File: src/rtl/fetch_dp_if.sv
// ----------------------------------------------------------------------------
// fetch_dp_if
// Bus bundle between the multicycle control FSM (master) and the fetch
// datapath half (slave).
//   master drives : PCWrite, BranchEq, BranchNeq, IorD, IRWrite, PCSrc, Jen,
//                   Zero, ALUResult, MemRdData
//   slave drives  : MemAddr, PC, Instr, Op, Funct, Rs, Rt, Rd, Shamt, Imm16,
//                   MDR, ALUOut, PCMisalign, FetchCnt
// ----------------------------------------------------------------------------
interface fetch_dp_if;
   logic        PCWrite;
   logic        BranchEq;
   logic        BranchNeq;
   logic        IorD;
   logic        IRWrite;
   logic        PCSrc;
   logic        Jen;
   logic        Zero;
   logic [31:0] ALUResult;
   logic [31:0] MemRdData;
   logic [31:0] MemAddr;
   logic [31:0] PC;
   logic [31:0] Instr;
   logic [5:0]  Op;
   logic [5:0]  Funct;
   logic [4:0]  Rs;
   logic [4:0]  Rt;
   logic [4:0]  Rd;
   logic [4:0]  Shamt;
   logic [15:0] Imm16;
   logic [31:0] MDR;
   logic [31:0] ALUOut;
   logic        PCMisalign;
   logic [31:0] FetchCnt;

   modport master (
      output PCWrite, BranchEq, BranchNeq, IorD, IRWrite, PCSrc, Jen, Zero,
             ALUResult, MemRdData,
      input  MemAddr, PC, Instr, Op, Funct, Rs, Rt, Rd, Shamt, Imm16, MDR,
             ALUOut, PCMisalign, FetchCnt
   );

   modport slave (
      input  PCWrite, BranchEq, BranchNeq, IorD, IRWrite, PCSrc, Jen, Zero,
             ALUResult, MemRdData,
      output MemAddr, PC, Instr, Op, Funct, Rs, Rt, Rd, Shamt, Imm16, MDR,
             ALUOut, PCMisalign, FetchCnt
   );
endinterface

File: src/rtl/fetch_dp_unit.sv
// ----------------------------------------------------------------------------
// fetch_dp_unit
// PC / instruction-register half of the multicycle MIPS datapath. Holds the
// PC, IR, MDR and ALUOut registers, produces the memory address, splits the
// instruction into fields for the control FSM, flags misaligned PC loads and
// counts instruction fetches.
//   CLK : rising-edge clock
//   CLR : asynchronous active-low reset
//   bus : fetch_dp_if.slave (control strobes, ALU/memory data in; address,
//         registers and instruction fields out)
// ----------------------------------------------------------------------------
module fetch_dp_unit #(
   parameter int          DATA_W   = 32,
   parameter logic [31:0] RESET_PC = 32'h0040_0000
) (
   input logic       CLK,
   input logic       CLR,
   fetch_dp_if.slave bus
);

   logic              pc_en_s;
   logic [DATA_W-1:0] next_pc_s;
   logic [DATA_W-1:0] pc_q,        pc_d;
   logic [DATA_W-1:0] instr_q,     instr_d;
   logic [DATA_W-1:0] mdr_q,       mdr_d;
   logic [DATA_W-1:0] alu_out_q,   alu_out_d;
   logic [DATA_W-1:0] fetch_cnt_q, fetch_cnt_d;
   logic              misalign_q,  misalign_d;

   // PC enable and next-PC source selection (jump beats PCSrc).
   always_comb begin
      pc_en_s = bus.PCWrite | (bus.BranchEq & bus.Zero) | (bus.BranchNeq & ~bus.Zero);
      if (bus.Jen) begin
         // pc_q already holds PC+4 here, so the upper nibble is MIPS-correct.
         next_pc_s = {pc_q[31:28], instr_q[25:0], 2'b00};
      end else if (bus.PCSrc) begin
         next_pc_s = alu_out_q;
      end else begin
         next_pc_s = bus.ALUResult;
      end
   end

   // Next-state logic for all holding registers.
   always_comb begin
      pc_d        = pc_q;
      misalign_d  = misalign_q;
      instr_d     = instr_q;
      fetch_cnt_d = fetch_cnt_q;
      mdr_d       = bus.MemRdData;
      alu_out_d   = bus.ALUResult;
      if (pc_en_s) begin
         // Low bits are dropped on load; a nonzero pair is recorded as sticky.
         pc_d = {next_pc_s[31:2], 2'b00};
         if (next_pc_s[1:0] != 2'b00) begin
            misalign_d = 1'b1;
         end else begin
            misalign_d = misalign_q;
         end
      end else begin
         pc_d       = pc_q;
         misalign_d = misalign_q;
      end
      if (bus.IRWrite) begin
         instr_d     = bus.MemRdData;
         fetch_cnt_d = fetch_cnt_q + 32'd1;
      end else begin
         instr_d     = instr_q;
         fetch_cnt_d = fetch_cnt_q;
      end
   end

   // State registers with asynchronous active-low clear.
   always_ff @(posedge CLK or negedge CLR) begin
      if (!CLR) begin
         pc_q        <= RESET_PC;
         instr_q     <= 32'd0;
         mdr_q       <= 32'd0;
         alu_out_q   <= 32'd0;
         fetch_cnt_q <= 32'd0;
         misalign_q  <= 1'b0;
      end else begin
         pc_q        <= pc_d;
         instr_q     <= instr_d;
         mdr_q       <= mdr_d;
         alu_out_q   <= alu_out_d;
         fetch_cnt_q <= fetch_cnt_d;
         misalign_q  <= misalign_d;
      end
   end

   assign bus.MemAddr    = bus.IorD ? alu_out_q : pc_q;
   assign bus.PC         = pc_q;
   assign bus.Instr      = instr_q;
   assign bus.Op         = instr_q[31:26];
   assign bus.Rs         = instr_q[25:21];
   assign bus.Rt         = instr_q[20:16];
   assign bus.Rd         = instr_q[15:11];
   assign bus.Shamt      = instr_q[10:6];
   assign bus.Funct      = instr_q[5:0];
   assign bus.Imm16      = instr_q[15:0];
   assign bus.MDR        = mdr_q;
   assign bus.ALUOut     = alu_out_q;
   assign bus.PCMisalign = misalign_q;
   assign bus.FetchCnt   = fetch_cnt_q;

endmodule

File: src/flat_wrapper.sv
// flat-port wrapper written by rule: the top's interface ports become plain ports
module fetch_dp_unit_flat 
#(
   parameter int          DATA_W   = 32,
   parameter logic [31:0] RESET_PC = 32'h0040_0000
)
  (CLK, CLR, bus_PCWrite, bus_BranchEq, bus_BranchNeq, bus_IorD, bus_IRWrite, bus_PCSrc, bus_Jen, bus_Zero, bus_ALUResult, bus_MemRdData, bus_MemAddr, bus_PC, bus_Instr, bus_Op, bus_Funct, bus_Rs, bus_Rt, bus_Rd, bus_Shamt, bus_Imm16, bus_MDR, bus_ALUOut, bus_PCMisalign, bus_FetchCnt);
  fetch_dp_if bus_i ();
  input logic CLK;
  input logic CLR;
  input wire logic [$bits(bus_i.PCWrite)-1:0] bus_PCWrite;
  input wire logic [$bits(bus_i.BranchEq)-1:0] bus_BranchEq;
  input wire logic [$bits(bus_i.BranchNeq)-1:0] bus_BranchNeq;
  input wire logic [$bits(bus_i.IorD)-1:0] bus_IorD;
  input wire logic [$bits(bus_i.IRWrite)-1:0] bus_IRWrite;
  input wire logic [$bits(bus_i.PCSrc)-1:0] bus_PCSrc;
  input wire logic [$bits(bus_i.Jen)-1:0] bus_Jen;
  input wire logic [$bits(bus_i.Zero)-1:0] bus_Zero;
  input wire logic [$bits(bus_i.ALUResult)-1:0] bus_ALUResult;
  input wire logic [$bits(bus_i.MemRdData)-1:0] bus_MemRdData;
  output wire logic [$bits(bus_i.MemAddr)-1:0] bus_MemAddr;
  output wire logic [$bits(bus_i.PC)-1:0] bus_PC;
  output wire logic [$bits(bus_i.Instr)-1:0] bus_Instr;
  output wire logic [$bits(bus_i.Op)-1:0] bus_Op;
  output wire logic [$bits(bus_i.Funct)-1:0] bus_Funct;
  output wire logic [$bits(bus_i.Rs)-1:0] bus_Rs;
  output wire logic [$bits(bus_i.Rt)-1:0] bus_Rt;
  output wire logic [$bits(bus_i.Rd)-1:0] bus_Rd;
  output wire logic [$bits(bus_i.Shamt)-1:0] bus_Shamt;
  output wire logic [$bits(bus_i.Imm16)-1:0] bus_Imm16;
  output wire logic [$bits(bus_i.MDR)-1:0] bus_MDR;
  output wire logic [$bits(bus_i.ALUOut)-1:0] bus_ALUOut;
  output wire logic [$bits(bus_i.PCMisalign)-1:0] bus_PCMisalign;
  output wire logic [$bits(bus_i.FetchCnt)-1:0] bus_FetchCnt;
  assign bus_i.PCWrite = bus_PCWrite;
  assign bus_i.BranchEq = bus_BranchEq;
  assign bus_i.BranchNeq = bus_BranchNeq;
  assign bus_i.IorD = bus_IorD;
  assign bus_i.IRWrite = bus_IRWrite;
  assign bus_i.PCSrc = bus_PCSrc;
  assign bus_i.Jen = bus_Jen;
  assign bus_i.Zero = bus_Zero;
  assign bus_i.ALUResult = bus_ALUResult;
  assign bus_i.MemRdData = bus_MemRdData;
  assign bus_MemAddr = bus_i.MemAddr;
  assign bus_PC = bus_i.PC;
  assign bus_Instr = bus_i.Instr;
  assign bus_Op = bus_i.Op;
  assign bus_Funct = bus_i.Funct;
  assign bus_Rs = bus_i.Rs;
  assign bus_Rt = bus_i.Rt;
  assign bus_Rd = bus_i.Rd;
  assign bus_Shamt = bus_i.Shamt;
  assign bus_Imm16 = bus_i.Imm16;
  assign bus_MDR = bus_i.MDR;
  assign bus_ALUOut = bus_i.ALUOut;
  assign bus_PCMisalign = bus_i.PCMisalign;
  assign bus_FetchCnt = bus_i.FetchCnt;
  fetch_dp_unit #(.DATA_W(DATA_W), .RESET_PC(RESET_PC)) u_core (.CLK(CLK), .CLR(CLR), .bus(bus_i));
endmodule
File: config.mk
export PLATFORM = ihp-sg13g2
export DESIGN_NAME = fetch_dp_unit_flat
export DESIGN_NICKNAME = d
export VERILOG_FILES = /design/src/rtl/fetch_dp_if.sv /design/src/rtl/fetch_dp_unit.sv /design/src/flat_wrapper.sv
export SDC_FILE = /design/constraint.sdc
export NUM_CORES = 1
export LEC_CHECK = 0
export ABC_AREA = 1
export BUFFER_PORTS_ARGS = -buffer_cell sg13g2_buf_2
export CELL_PAD_IN_SITES_DETAIL_PLACEMENT = 1
export CELL_PAD_IN_SITES_GLOBAL_PLACEMENT = 1
export CORE_MARGIN = 22
export CORE_UTILIZATION = 38
export CTS_CLUSTER_DIAMETER = 60
export CTS_CLUSTER_SIZE = 7
export DETAILED_ROUTE_END_ITERATION = 10
export PLACE_DENSITY_LB_ADDON = 0.1
export SLEW_MARGIN = 15
export SYNTH_ARGS = -nofsm -noshare
export SYNTH_HDL_FRONTEND = slang
export SYNTH_SLANG_ARGS = --single-unit
File: constraint.sdc
create_clock -name CLK -period 3.1 [get_ports CLK]
set_clock_uncertainty 0.2 [all_clocks]
set_input_delay 0.62 -clock CLK [delete_from_list [all_inputs] [get_ports CLK]]
set_output_delay 0.62 -clock CLK [all_outputs]
set_load 0.02 [all_outputs]
==> reports/summary.txt, run 1 <==
==================================================================================================
Status                                                                                complete, but fails checks
Failing checks                                                                        fanout limit
Diodes inserted                                                                                  0
CP Buf/Inv Count                                                                                 1
Family of cells with the greatest summed delay on the critical path                   simple AND/OR/NAND/NOR gates
Clock period minus worst slack                                                             2.42 ns
Wire length of the first global-routing pass                                              49400 um
Critical path peak fanout                                                                        4
Placed wire-length estimate                                                               28000 um
Deepest clock path buffer count                                                                  3
DRT Wirelength                                                                            34400 um
Total of flip-flops plus latches after synthesis                                               159
Total number of yosys warnings                                                                   1
Final std cell area, no fill                                                             16300 um2
Post-CTS Hold Fix Bufs                                                                           0
Initial antenna violation count                                                                  0
Tap cell count                                                                                   0
Slew at the pin with the worst max-slew slack                                             0.314 ns
Number of failing setup endpoints in the final timing report                                     0
Hold Path Class                                                                       register to register
Routed wl Metal4                                                                            233 um
Clock network power share                                                                    0.374
Port buffer count                                                                              312
DIE AREA                                                                                 49500 um2
Total number of clock tree sinks                                                               159
Commonest cells after routing, fill and taps aside                                    sg13g2_buf_2, sg13g2_dfrbpq_1, sg13g2_o21ai_1
Maximum clock rate                                                                         414 MHz
Clock tree from TritonCTS                                                                     done
Number of detailed-route iterations in the first pass                                            4
Mean instance size in the synthesized netlist                                             18.7 um2
Number of violations reported at the end of detailed-routing iteration 0                       176
Arrival time at the worst endpoint                                                         2.47 ns
Final TNS setup                                                                               0 ns
Number of top-level design ports                                                               315
Die extent in x                                                                             223 um
Logic pwr share                                                                              0.115
Synthesized netlist cell count                                                                 648
Vias after detailed routing                                                                   5666
Critical path data required time                                                           3.15 ns
Starting utilization of the core area                                                        0.383
ANT nets after route                                                                             0
DRC violation count after routing                                                                0
Static Leak                                                                               0.985 uW
GRT Total Usage                                                                             0.0908
Post-synthesis instance area                                                             12100 um2
CTS H-tree depth                                                                                 5
Final clock period utilization by the worst path                                             0.780
Critical setup path kind                                                              input port to register
Power Density                                                                           362 nW/um2
Most common library cell in the layout ignoring fill and taps                         sg13g2_buf_2
Part of the power in registers                                                               0.511
Die span in y                                                                               223 um
Via count of the first global-routing pass                                                    6264
CP peak stage delay                                                                        0.28 ns
Worst ir drop on vdd                                                                       4170 uV
Count of non-filler cells in the finished layout                                               997
Post-synthesis sequential area ratio                                                         0.643
Pin count of the biggest net entering global routing                                            17
Switching power of the nets                                                                1200 uW
Sw frac                                                                                      0.203
RSZ-0062 raised after global routing                                                            no
Utilization after layout                                                                     0.517
Final Hold Violating Endpoints                                                                   0
Post-route worst hold slack                                                              0.0805 ns
Post-CTS Setup Inserts                                                                           0
Vias per cell                                                                                 5.68
Max-slew violation count                                                                         0
Cell-by-cell listing of the critical path                                             buf_2 > nand3_1 > nor3_2 > nand4_1 > nor3_2 > nand4_1 > nor3_2 > nand4_1 > nor3_2 > nand2_1 > nand2_1 > nand2_1
Number of distinct standard cells referenced by the synthesized netlist                         23
Routed length on Metal3                                                                   15400 um
Count of cells resized by post-cts repair                                                        0
Clock Root Buffer                                                                     sg13g2_buf_8
Placer congestion estimate                                                                   0.598
Total internal power                                                                       4710 uW
Ratio of cells with drive above 1 in the final layout                                        0.369
Core outline area                                                                        31600 um2
Max-fanout violation count                                                                       1
Cts bufs inserted                                                                               49
P&R area growth vs syn                                                                       34.9%
Clock latency of the later-clocked register in the worst-skew pair                         0.37 ns
Crit path max-delay cell type                                                         sg13g2_nand4_1
Post-Place Cell Area                                                                     14800 um2
Max-cap violation count                                                                          0
CP Launch Type                                                                          input port
Final global-route overflow total                                                                0
Cell with the most instances on the worst path                                        sg13g2_nor3_2
Routed wire per std cell                                                                   34.5 um
Worst slew slack as a fraction of its limit                                                  0.875
Cell count after placement                                                                     947
Nets                                                                                          1072
Site Rows                                                                                       47
Detailed-routing wirelength on Metal2                                                     18700 um
Worst Setup End Kind                                                                      register
Clock transition time at the flip-flop clock pins of the worst setup and hold paths        0.03 ns
==================================================================================================
## worst register-to-register path: cells and delay by family (launching register included)
kind             cells  stage delay, ns
flip-flops           1            0.22
AND/OR/NAND/NOR     11            1.78
## power groups by stage
stage | Clock [uW] | Combinational (uW) | Sequential, uW
after floorplan | 0 | 259 | 3110
after global placement | 0 | 679 | 3040
after detailed placement | 0 | 690 | 3040
after CTS | 2230 | 692 | 3020
after global routing | 2330 | 740 | 3040
final | 2210 | 682 | 3020
## sequential cells by signal (all words and copies together), names as in the netlist
signal,flops
u_core.bus.ALUOut,32
u_core.bus.FetchCnt,32
u_core.bus.Instr,32
u_core.bus.MDR,32
u_core.bus.PC,30
u_core.bus.PCMisalign,1
## Yosys cell counts
library cell     number  share of area
sg13g2_buf_8          1         0.0019
sg13g2_nor2b_1        3         0.0022
sg13g2_and2_1         1        0.00075
sg13g2_nand2b_1       6         0.0045
sg13g2_dfrbpq_1     159           0.64
sg13g2_a22oi_1        1        0.00090
sg13g2_nor3_1         5         0.0037
sg13g2_nand2_1       69          0.041
sg13g2_a21o_1         1         0.0010
sg13g2_a21oi_1       40          0.030
sg13g2_and3_1         1         0.0010
sg13g2_nand3_1        3         0.0022
sg13g2_xnor2_1       11          0.013
sg13g2_buf_1         77          0.046
sg13g2_nor2_1        21          0.013
sg13g2_xor2_1         8         0.0096
sg13g2_o21ai_1      111          0.083
sg13g2_inv_1         78          0.035
sg13g2_nor3_2         5         0.0067
sg13g2_tielo          1        0.00060
sg13g2_nor4_1         2         0.0018
sg13g2_mux2_1        32          0.048
sg13g2_nand4_1       12          0.011
## stage by stage
stage / worst slack, ns / power [uW]
final: 0.683 / 5920
after global routing: 0.424 / 6100
after CTS: 0.708 / 5950
after detailed placement: 0.340 / 3730
after global placement: 0.443 / 3720
after floorplan: 0.673 / 3370
## metal layers
layer | part of all wire | global-route usage
Metal5 | 0 | 0
Metal3 | 0.45 | 0.143
Metal2 | 0.54 | 0.229
Metal4 | 0.0068 | 0.000817
## area by class of cell
| class | instances | area, um2 |
|---|---|---|
| Multi-Input combinational cell | 332 | 3310 |
| Clock inverter | 1 | 5.44 |
| Inverter | 78 | 425 |
| Timing Repair Buffer | 376 | 3300 |
| Clock buffer | 49 | 1500 |
| Sequential cell | 159 | 7790 |
| Tie cell | 2 | 14.5 |
| Fill cell | 2101 | 15300 |
## kinds of logic after synthesis
family	after synthesis	synth area share
compound gates	153	0.115
other cells	1	0.000599
buf+inv	156	0.0831
xor+xnor	19	0.0228
mux	32	0.0479
simple gates	128	0.0878
flops	159	0.643
## final timing paths
check / slack [ns] / cells past startpoint / start / endpoint
setup / recovery: 0.68 / 12 / bus_IRWrite / u_core.bus.FetchCnt[29]$_DFFE_PN0P_
hold / removal: 0.08 / 1 / u_core.bus.FetchCnt[31]$_DFFE_PN0P_ / u_core.bus.FetchCnt[31]$_DFFE_PN0P_
setup reg to reg: 0.77 / 11 / u_core.bus.FetchCnt[1]$_DFFE_PN0P_ / u_core.bus.FetchCnt[29]$_DFFE_PN0P_
hold reg to reg: 0.08 / 1 / u_core.bus.FetchCnt[31]$_DFFE_PN0P_ / u_core.bus.FetchCnt[31]$_DFFE_PN0P_
max in group asynchronous: 1.53 / 4 / CLR / u_core.bus.PC[10]$_DFFE_PN0P_
min in group asynchronous: 0.33 / 1 / CLR / u_core.bus.MDR[23]$_DFF_PN0_
(Power assumes the default switching activity.)
==> run 2: changes to the inputs <==
- CORE_UTILIZATION: 38 -> 34
- clock period: 3.1 -> 2.18 ns (I/O delays scaled with it)
==> run 2 against run 1 <==
The run still ends with fanout limit unresolved. Routed wire length rose by 7.1%. Clock-buffer cell count did not move. Critical path depth fell by 5. Non-clock buffer count rose by 86. Sequential power rose by 42%. Highest routed layer is now Metal5.
==> reports/summary.txt, run 2 (synthesis gave the netlist of run 1 again) <==
==================================================================================================
Pin count of the biggest net entering global routing                                            17
Worst ir drop on vdd                                                                       5780 uV
Post-route worst hold slack                                                              0.0769 ns
Maximum clock rate                                                                         503 MHz
Port buffer count                                                                              312
Number of top-level design ports                                                               315
Clock Root Buffer                                                                     sg13g2_buf_8
Worst slew slack as a fraction of its limit                                                  0.897
P&R area growth vs syn                                                                       45.2%
Number of violations reported at the end of detailed-routing iteration 0                       268
Count of cells resized by post-cts repair                                                        0
Tap cell count                                                                                   0
Cell-by-cell listing of the critical path                                             buf_2 > buf_8 > buf_1 > buf_1 > nand2_1 > o21ai_1 > buf_2
Initial antenna violation count                                                                  0
CP Launch Type                                                                          input port
Critical path data required time                                                           1.54 ns
Crit path max-delay cell type                                                         sg13g2_buf_1
Routed wire per std cell                                                                   34.0 um
Placed wire-length estimate                                                               29400 um
DRC violation count after routing                                                                0
GR Metal4 Demand/Resource                                                                  0.00146
Max-fanout violation count                                                                       1
Critical setup path kind                                                              input port to primary output
Max-slew violation count                                                                         0
Wire length of the first global-routing pass                                              53300 um
Starting utilization of the core area                                                        0.347
Cts bufs inserted                                                                               49
Pre-CTS WS                                                                              -0.0338 ns
Status                                                                                complete, but fails checks
Power Density                                                                           484 nW/um2
Clock period minus worst slack                                                             1.99 ns
Final global-route overflow total                                                                0
Total number of clock tree sinks                                                               159
CTS H-tree depth                                                                                 5
Static Leak                                                                                1.14 uW
DIE AREA                                                                                 54200 um2
Vias per cell                                                                                 5.47
RSZ-0062 raised after global routing                                                            no
Utilization after layout                                                                     0.503
Arrival time at the worst endpoint                                                         1.35 ns
Most common library cell in the layout ignoring fill and taps                         sg13g2_buf_2
Final Hold Violating Endpoints                                                                   0
Die extent in x                                                                             233 um
ANT nets after route                                                                             0
Nets                                                                                          1158
Deepest clock path buffer count                                                                  3
CP peak stage delay                                                                        0.21 ns
Placer congestion estimate                                                                   0.619
Core outline area                                                                        34900 um2
Clock transition time at the flip-flop clock pins of the worst setup and hold paths        0.03 ns
Site Rows                                                                                       49
Crit path setup slack, layout                                                             0.191 ns
DRT Wirelength                                                                            36800 um
Vias after detailed routing                                                                   5925
Slew at the pin with the worst max-slew slack                                             0.259 ns
Final clock period utilization by the worst path                                             0.912
Via count of the first global-routing pass                                                    6549
Critical path peak fanout                                                                        8
Metal3 demand-to-capacity share in global routing                                            0.138
Filler Cells Inserted                                                                         2280
Number of failing setup endpoints in the final timing report                                     0
Layer carrying the most global-route usage                                                  Metal2
Diodes inserted                                                                                  0
Hold Path Class                                                                       register to register
Clock latency of the later-clocked register in the worst-skew pair                         0.37 ns
Commonest cells after routing, fill and taps aside                                    sg13g2_buf_2, sg13g2_dfrbpq_1, sg13g2_o21ai_1
Ratio of cells with drive above 1 in the final layout                                        0.344
Number of detailed-route iterations in the first pass                                            4
Metal2 Use GR                                                                                0.224
GRT Total Usage                                                                             0.0885
Max-cap violation count                                                                          0
Worst Setup End Kind                                                                  primary output
Failing checks                                                                        fanout limit
Die span in y                                                                               233 um
Clock tree from TritonCTS                                                                     done
Design Power                                                                               8520 uW
==================================================================================================
## run 2: changes by cell type in the layout (fill, tap and decap cells not counted), sizes merged
cell	before	now
buf	425	447
dlygate4sd3	0	64
## run 2: worst max-delay path, delay by kind of cell
family	cells	cell delay (ns)
buffers and inverters	5	0.78
and+or+nand+nor	1	0.09
AOI/OAI and AO/OA	1	0.06
## run 2: final timing paths
check | start | endpoint | slack [ns] | depth (start not counted)
worst max-delay path | bus_IorD | bus_MemAddr[24] | 0.19 | 7
worst min-delay path | u_core.bus.FetchCnt[31]$_DFFE_PN0P_ | u_core.bus.FetchCnt[31]$_DFFE_PN0P_ | 0.08 | 1
worst max register to register | u_core.bus.FetchCnt[2]$_DFFE_PN0P_ | u_core.bus.FetchCnt[27]$_DFFE_PN0P_ | 0.21 | 11
worst min register to register | u_core.bus.FetchCnt[31]$_DFFE_PN0P_ | u_core.bus.FetchCnt[31]$_DFFE_PN0P_ | 0.08 | 1
max in group asynchronous | CLR | u_core.bus.ALUOut[25]$_DFF_PN0_ | 1.08 | 3
min in group asynchronous | CLR | u_core.bus.ALUOut[9]$_DFF_PN0_ | 0.30 | 2
## run 2: layout make-up
| type | count | area (um2) | area share |
|---|---|---|---|
| sequential | 159 | 7790 | 0.443 |
| timing repair buffer | 462 | 4540 | 0.258 |
| multi-input combinational | 332 | 3310 | 0.188 |
| clock buffer | 49 | 1500 | 0.0855 |
| inverter | 78 | 425 | 0.0241 |
| tie | 2 | 14.5 | 0.000825 |
| clock inverter | 1 | 5.44 | 0.000309 |
## run 2: what timing repair did
item / 4_1_cts / 5_1_grt
setup buffers: 0 / 1
hold buffers: 64 / 0
hold endpoints to repair: 64 / 0
endpoints found under the setup margin: 0 / 3
## run 2: metrics by stage
step | instance area [um2] | TNS, ns | instances
2_1_floorplan | 12100 | -0.0983 | 649
3_3_place_gp | 15000 | 0 | 967
3_5_place_dp | 15000 | -0.0758 | 968
4_1_cts | 17600 | 0 | 1082
5_1_grt | 17600 | 0 | 1083
6_report | 17600 | 0 | 1083
## run 2: power breakdown
part | internal [uW] | switching, uW
combinational | 427 | 642
clock | 2180 | 978
sequential | 4170 | 126
total | 6770 | 1750
## run 2: metal layers
layer / vias to the layer above / wire, um
Metal5: - / 8
Metal3: 56 / 16000
Metal1: 3079 / -
Metal4: 2 / 347
Metal2: 2788 / 20400
==> run 3: changes to the inputs <==
- ABC_AREA: 1 -> default
- CORE_UTILIZATION: 34 -> 35
==> run 3 against run 2 <==
The run still ends with fanout limit unresolved. Critical path type unchanged. Flip-flop and latch count unchanged. Register-to-register slack better by 0.38 ns. Power up 0.57%. Clock power about the same. Routed wire length down 7.9%. Cell area down 0.70%. Worst setup slack better by 0.20 ns. Die area down 2.2%. Clock-buffer cell count unchanged. Non-clock buffer count down 24. Hold slack better by 0.0049 ns. Maximum frequency up 11%. Critical endpoint is now bus_MemAddr[14]. Largest cell class unchanged.
==> reports/summary.txt, run 3 <==
==================================================================================================
Ratio of cells with drive above 1 in the final layout                                        0.398
Total number of yosys warnings                                                                   1
Slew at the pin with the worst max-slew slack                                             0.415 ns
Worst slew slack as a fraction of its limit                                                  0.834
Max-cap violation count                                                                          0
Post-route worst hold slack                                                              0.0818 ns
Count of cells resized by post-cts repair                                                        0
Post-synthesis instance area                                                             12100 um2
Number of top-level design ports                                                               315
ANT nets after route                                                                             0
P&R area growth vs syn                                                                       43.8%
Total of flip-flops plus latches after synthesis                                               159
Final std cell area, no fill                                                             17500 um2
Post-Place Cell Area                                                                     14900 um2
Worst Setup End Kind                                                                  primary output
Top-count cell post-synth                                                             sg13g2_dfrbpq_1
Hold Path Class                                                                       register to register
Detailed-routing wirelength on Metal2                                                     18300 um
Vias per cell                                                                                 5.53
Pre-CTS WS                                                                                0.324 ns
Core outline area                                                                        34400 um2
Clock transition time at the flip-flop clock pins of the worst setup and hold paths        0.02 ns
Port buffer count                                                                              312
Hold path start                                                                       u_core.bus.FetchCnt[31]$_DFFE_PN0P_
Die extent in x                                                                             230 um
Failing checks                                                                        fanout limit
Pin count of the biggest net entering global routing                                            17
RSZ-0062 raised after global routing                                                            no
R2r startpoint                                                                        u_core.bus.FetchCnt[8]$_DFFE_PN0P_
Final clock period utilization by the worst path                                             0.818
Filler Cells Inserted                                                                         2126
Placer congestion estimate                                                                   0.567
Placed wire-length estimate                                                               26900 um
Synthesized netlist cell count                                                                 536
Clock Root Buffer                                                                     sg13g2_buf_8
Crit path setup slack, layout                                                             0.396 ns
Critical setup path kind                                                              input port to primary output
Site Rows                                                                                       49
Number of failing setup endpoints in the final timing report                                     0
Vias after detailed routing                                                                   5244
Worst ir drop on vdd                                                                       5950 uV
Static Leak                                                                                1.14 uW
Max-slew violation count                                                                         0
Critical path peak fanout                                                                        8
Total number of clock tree sinks                                                               159
Number of distinct standard cells referenced by the synthesized netlist                         26
Starting utilization of the core area                                                        0.353
Clock tree from TritonCTS                                                                     done
Max-fanout violation count                                                                       1
Start point of the critical path                                                          bus_IorD
Die span in y                                                                               230 um
CP Launch Type                                                                          input port
Power Density                                                                           490 nW/um2
Deepest clock path buffer count                                                                  3
Routed length on Metal3                                                                   15400 um
Final global-route overflow total                                                                0
Routed wl Metal4                                                                            134 um
Clock period minus worst slack                                                             1.78 ns
DRT Wirelength                                                                            33900 um
CTS H-tree depth                                                                                 5
Initial antenna violation count                                                                  0
Status                                                                                complete, but fails checks
Diodes inserted                                                                                  0
Primary flip-flop cell chosen by synthesis mapping                                    sg13g2_dfrbpq_1
Yosys top cell by area                                                                sg13g2_dfrbpq_1
Final TNS setup                                                                               0 ns
Final Hold Violating Endpoints                                                                   0
Mean instance size in the synthesized netlist                                             22.7 um2
Via count of the first global-routing pass                                                    5886
Cts bufs inserted                                                                               49
Arrival time at the worst endpoint                                                         1.15 ns
Commonest cells after routing, fill and taps aside                                    sg13g2_buf_2, sg13g2_dfrbpq_1, sg13g2_mux2_1
Tap cell count                                                                                   0
Critical path data required time                                                           1.54 ns
Most common library cell in the layout ignoring fill and taps                         sg13g2_buf_2
Number of violations reported at the end of detailed-routing iteration 0                       189
Maximum clock rate                                                                         560 MHz
Wire length of the first global-routing pass                                              48500 um
Fraction of post-synthesis cell area in the top cell type by area                            0.642
DRC violation count after routing                                                                0
Ranking of synthesized cells by area                                                  sg13g2_dfrbpq_1, sg13g2_mux2_1, sg13g2_buf_1
Synth cell count leaders                                                              sg13g2_dfrbpq_1, sg13g2_mux2_1, sg13g2_buf_1
Clock latency of the later-clocked register in the worst-skew pair                         0.37 ns
Number of detailed-route iterations in the first pass                                            4
GRT Total Usage                                                                             0.0826
Post-synthesis sequential area ratio                                                         0.642
Routed wire per std cell                                                                   35.7 um
Nets                                                                                          1024
Utilization after layout                                                                     0.508
DIE AREA                                                                                 53000 um2
==================================================================================================
## run 3: changes by cell type after synthesis, sizes merged, moves of 7 or more
cell / previous run / this run
a21oi: 40 / 27
inv: 78 / 7
mux2: 32 / 96
nand2: 69 / 36
nand3: 3 / 10
nor2: 21 / 7
nor2b: 3 / 25
o21ai: 111 / 27
xnor2: 11 / 22
## run 3: kinds of logic after synthesis
logic type             share of synthesized area
AO/OA/AOI/OAI                             0.0414
other                                   0.000598
multiplexers                               0.143
buffers and inverters                     0.0505
AND/OR/NAND/NOR                           0.0843
flip-flops                                 0.642
XOR/XNOR                                  0.0383
## run 3: stage by stage
step                instances  total power, uW
floorplan                 537             4870
global placement          835             5380
detailed placement        835             5400
CTS                       949             8630
global route              949             8850
finish                    949             8570
## run 3: area by class of cell
cell class,count,area [um2],area share
sequential,159,7790,0.446
timing repair buffer,438,4380,0.251
multi-input combinational,293,3730,0.214
clock buffer,49,1500,0.0861
inverter,7,38.1,0.00218
tie,2,14.5,0.000831
clock inverter,1,5.44,0.000312
## run 3: worst paths after layout
path	endpoint	slack (ns)	cells past startpoint
max	bus_MemAddr[14]	0.40	4
min reg2reg	u_core.bus.FetchCnt[31]$_DFFE_PN0P_	0.08	1
max reg2reg	u_core.bus.FetchCnt[14]$_DFFE_PN0P_	0.59	5
min in group asynchronous	u_core.bus.MDR[13]$_DFF_PN0_	0.32	2
min	u_core.bus.FetchCnt[31]$_DFFE_PN0P_	0.08	1
max in group asynchronous	u_core.bus.FetchCnt[16]$_DFFE_PN0P_	1.07	3
## run 3: worst max-delay path, cell delays in order
cell and delay (ns):
sg13g2_buf_2 0.11, sg13g2_buf_1 0.27, sg13g2_mux2_1 0.23, sg13g2_buf_2 0.11
## run 3: repair_timing
action,CTS,global route
hold buffers,64,0
setup buffers,0,0
endpoints found under the hold margin,64,0
## run 3: per-layer routing
layer	global-route usage	part of all wire
Metal2	0.204	0.54
Metal3	0.134	0.45
Metal4	0	0.0040
Metal5	0	0
## run 3: power by group
part	total (uW)	switching, uW	internal [uW]
Clock	3130	956	2170
Sequential	4350	168	4180
Combinational	1080	587	498
Total	8570	1710	6850
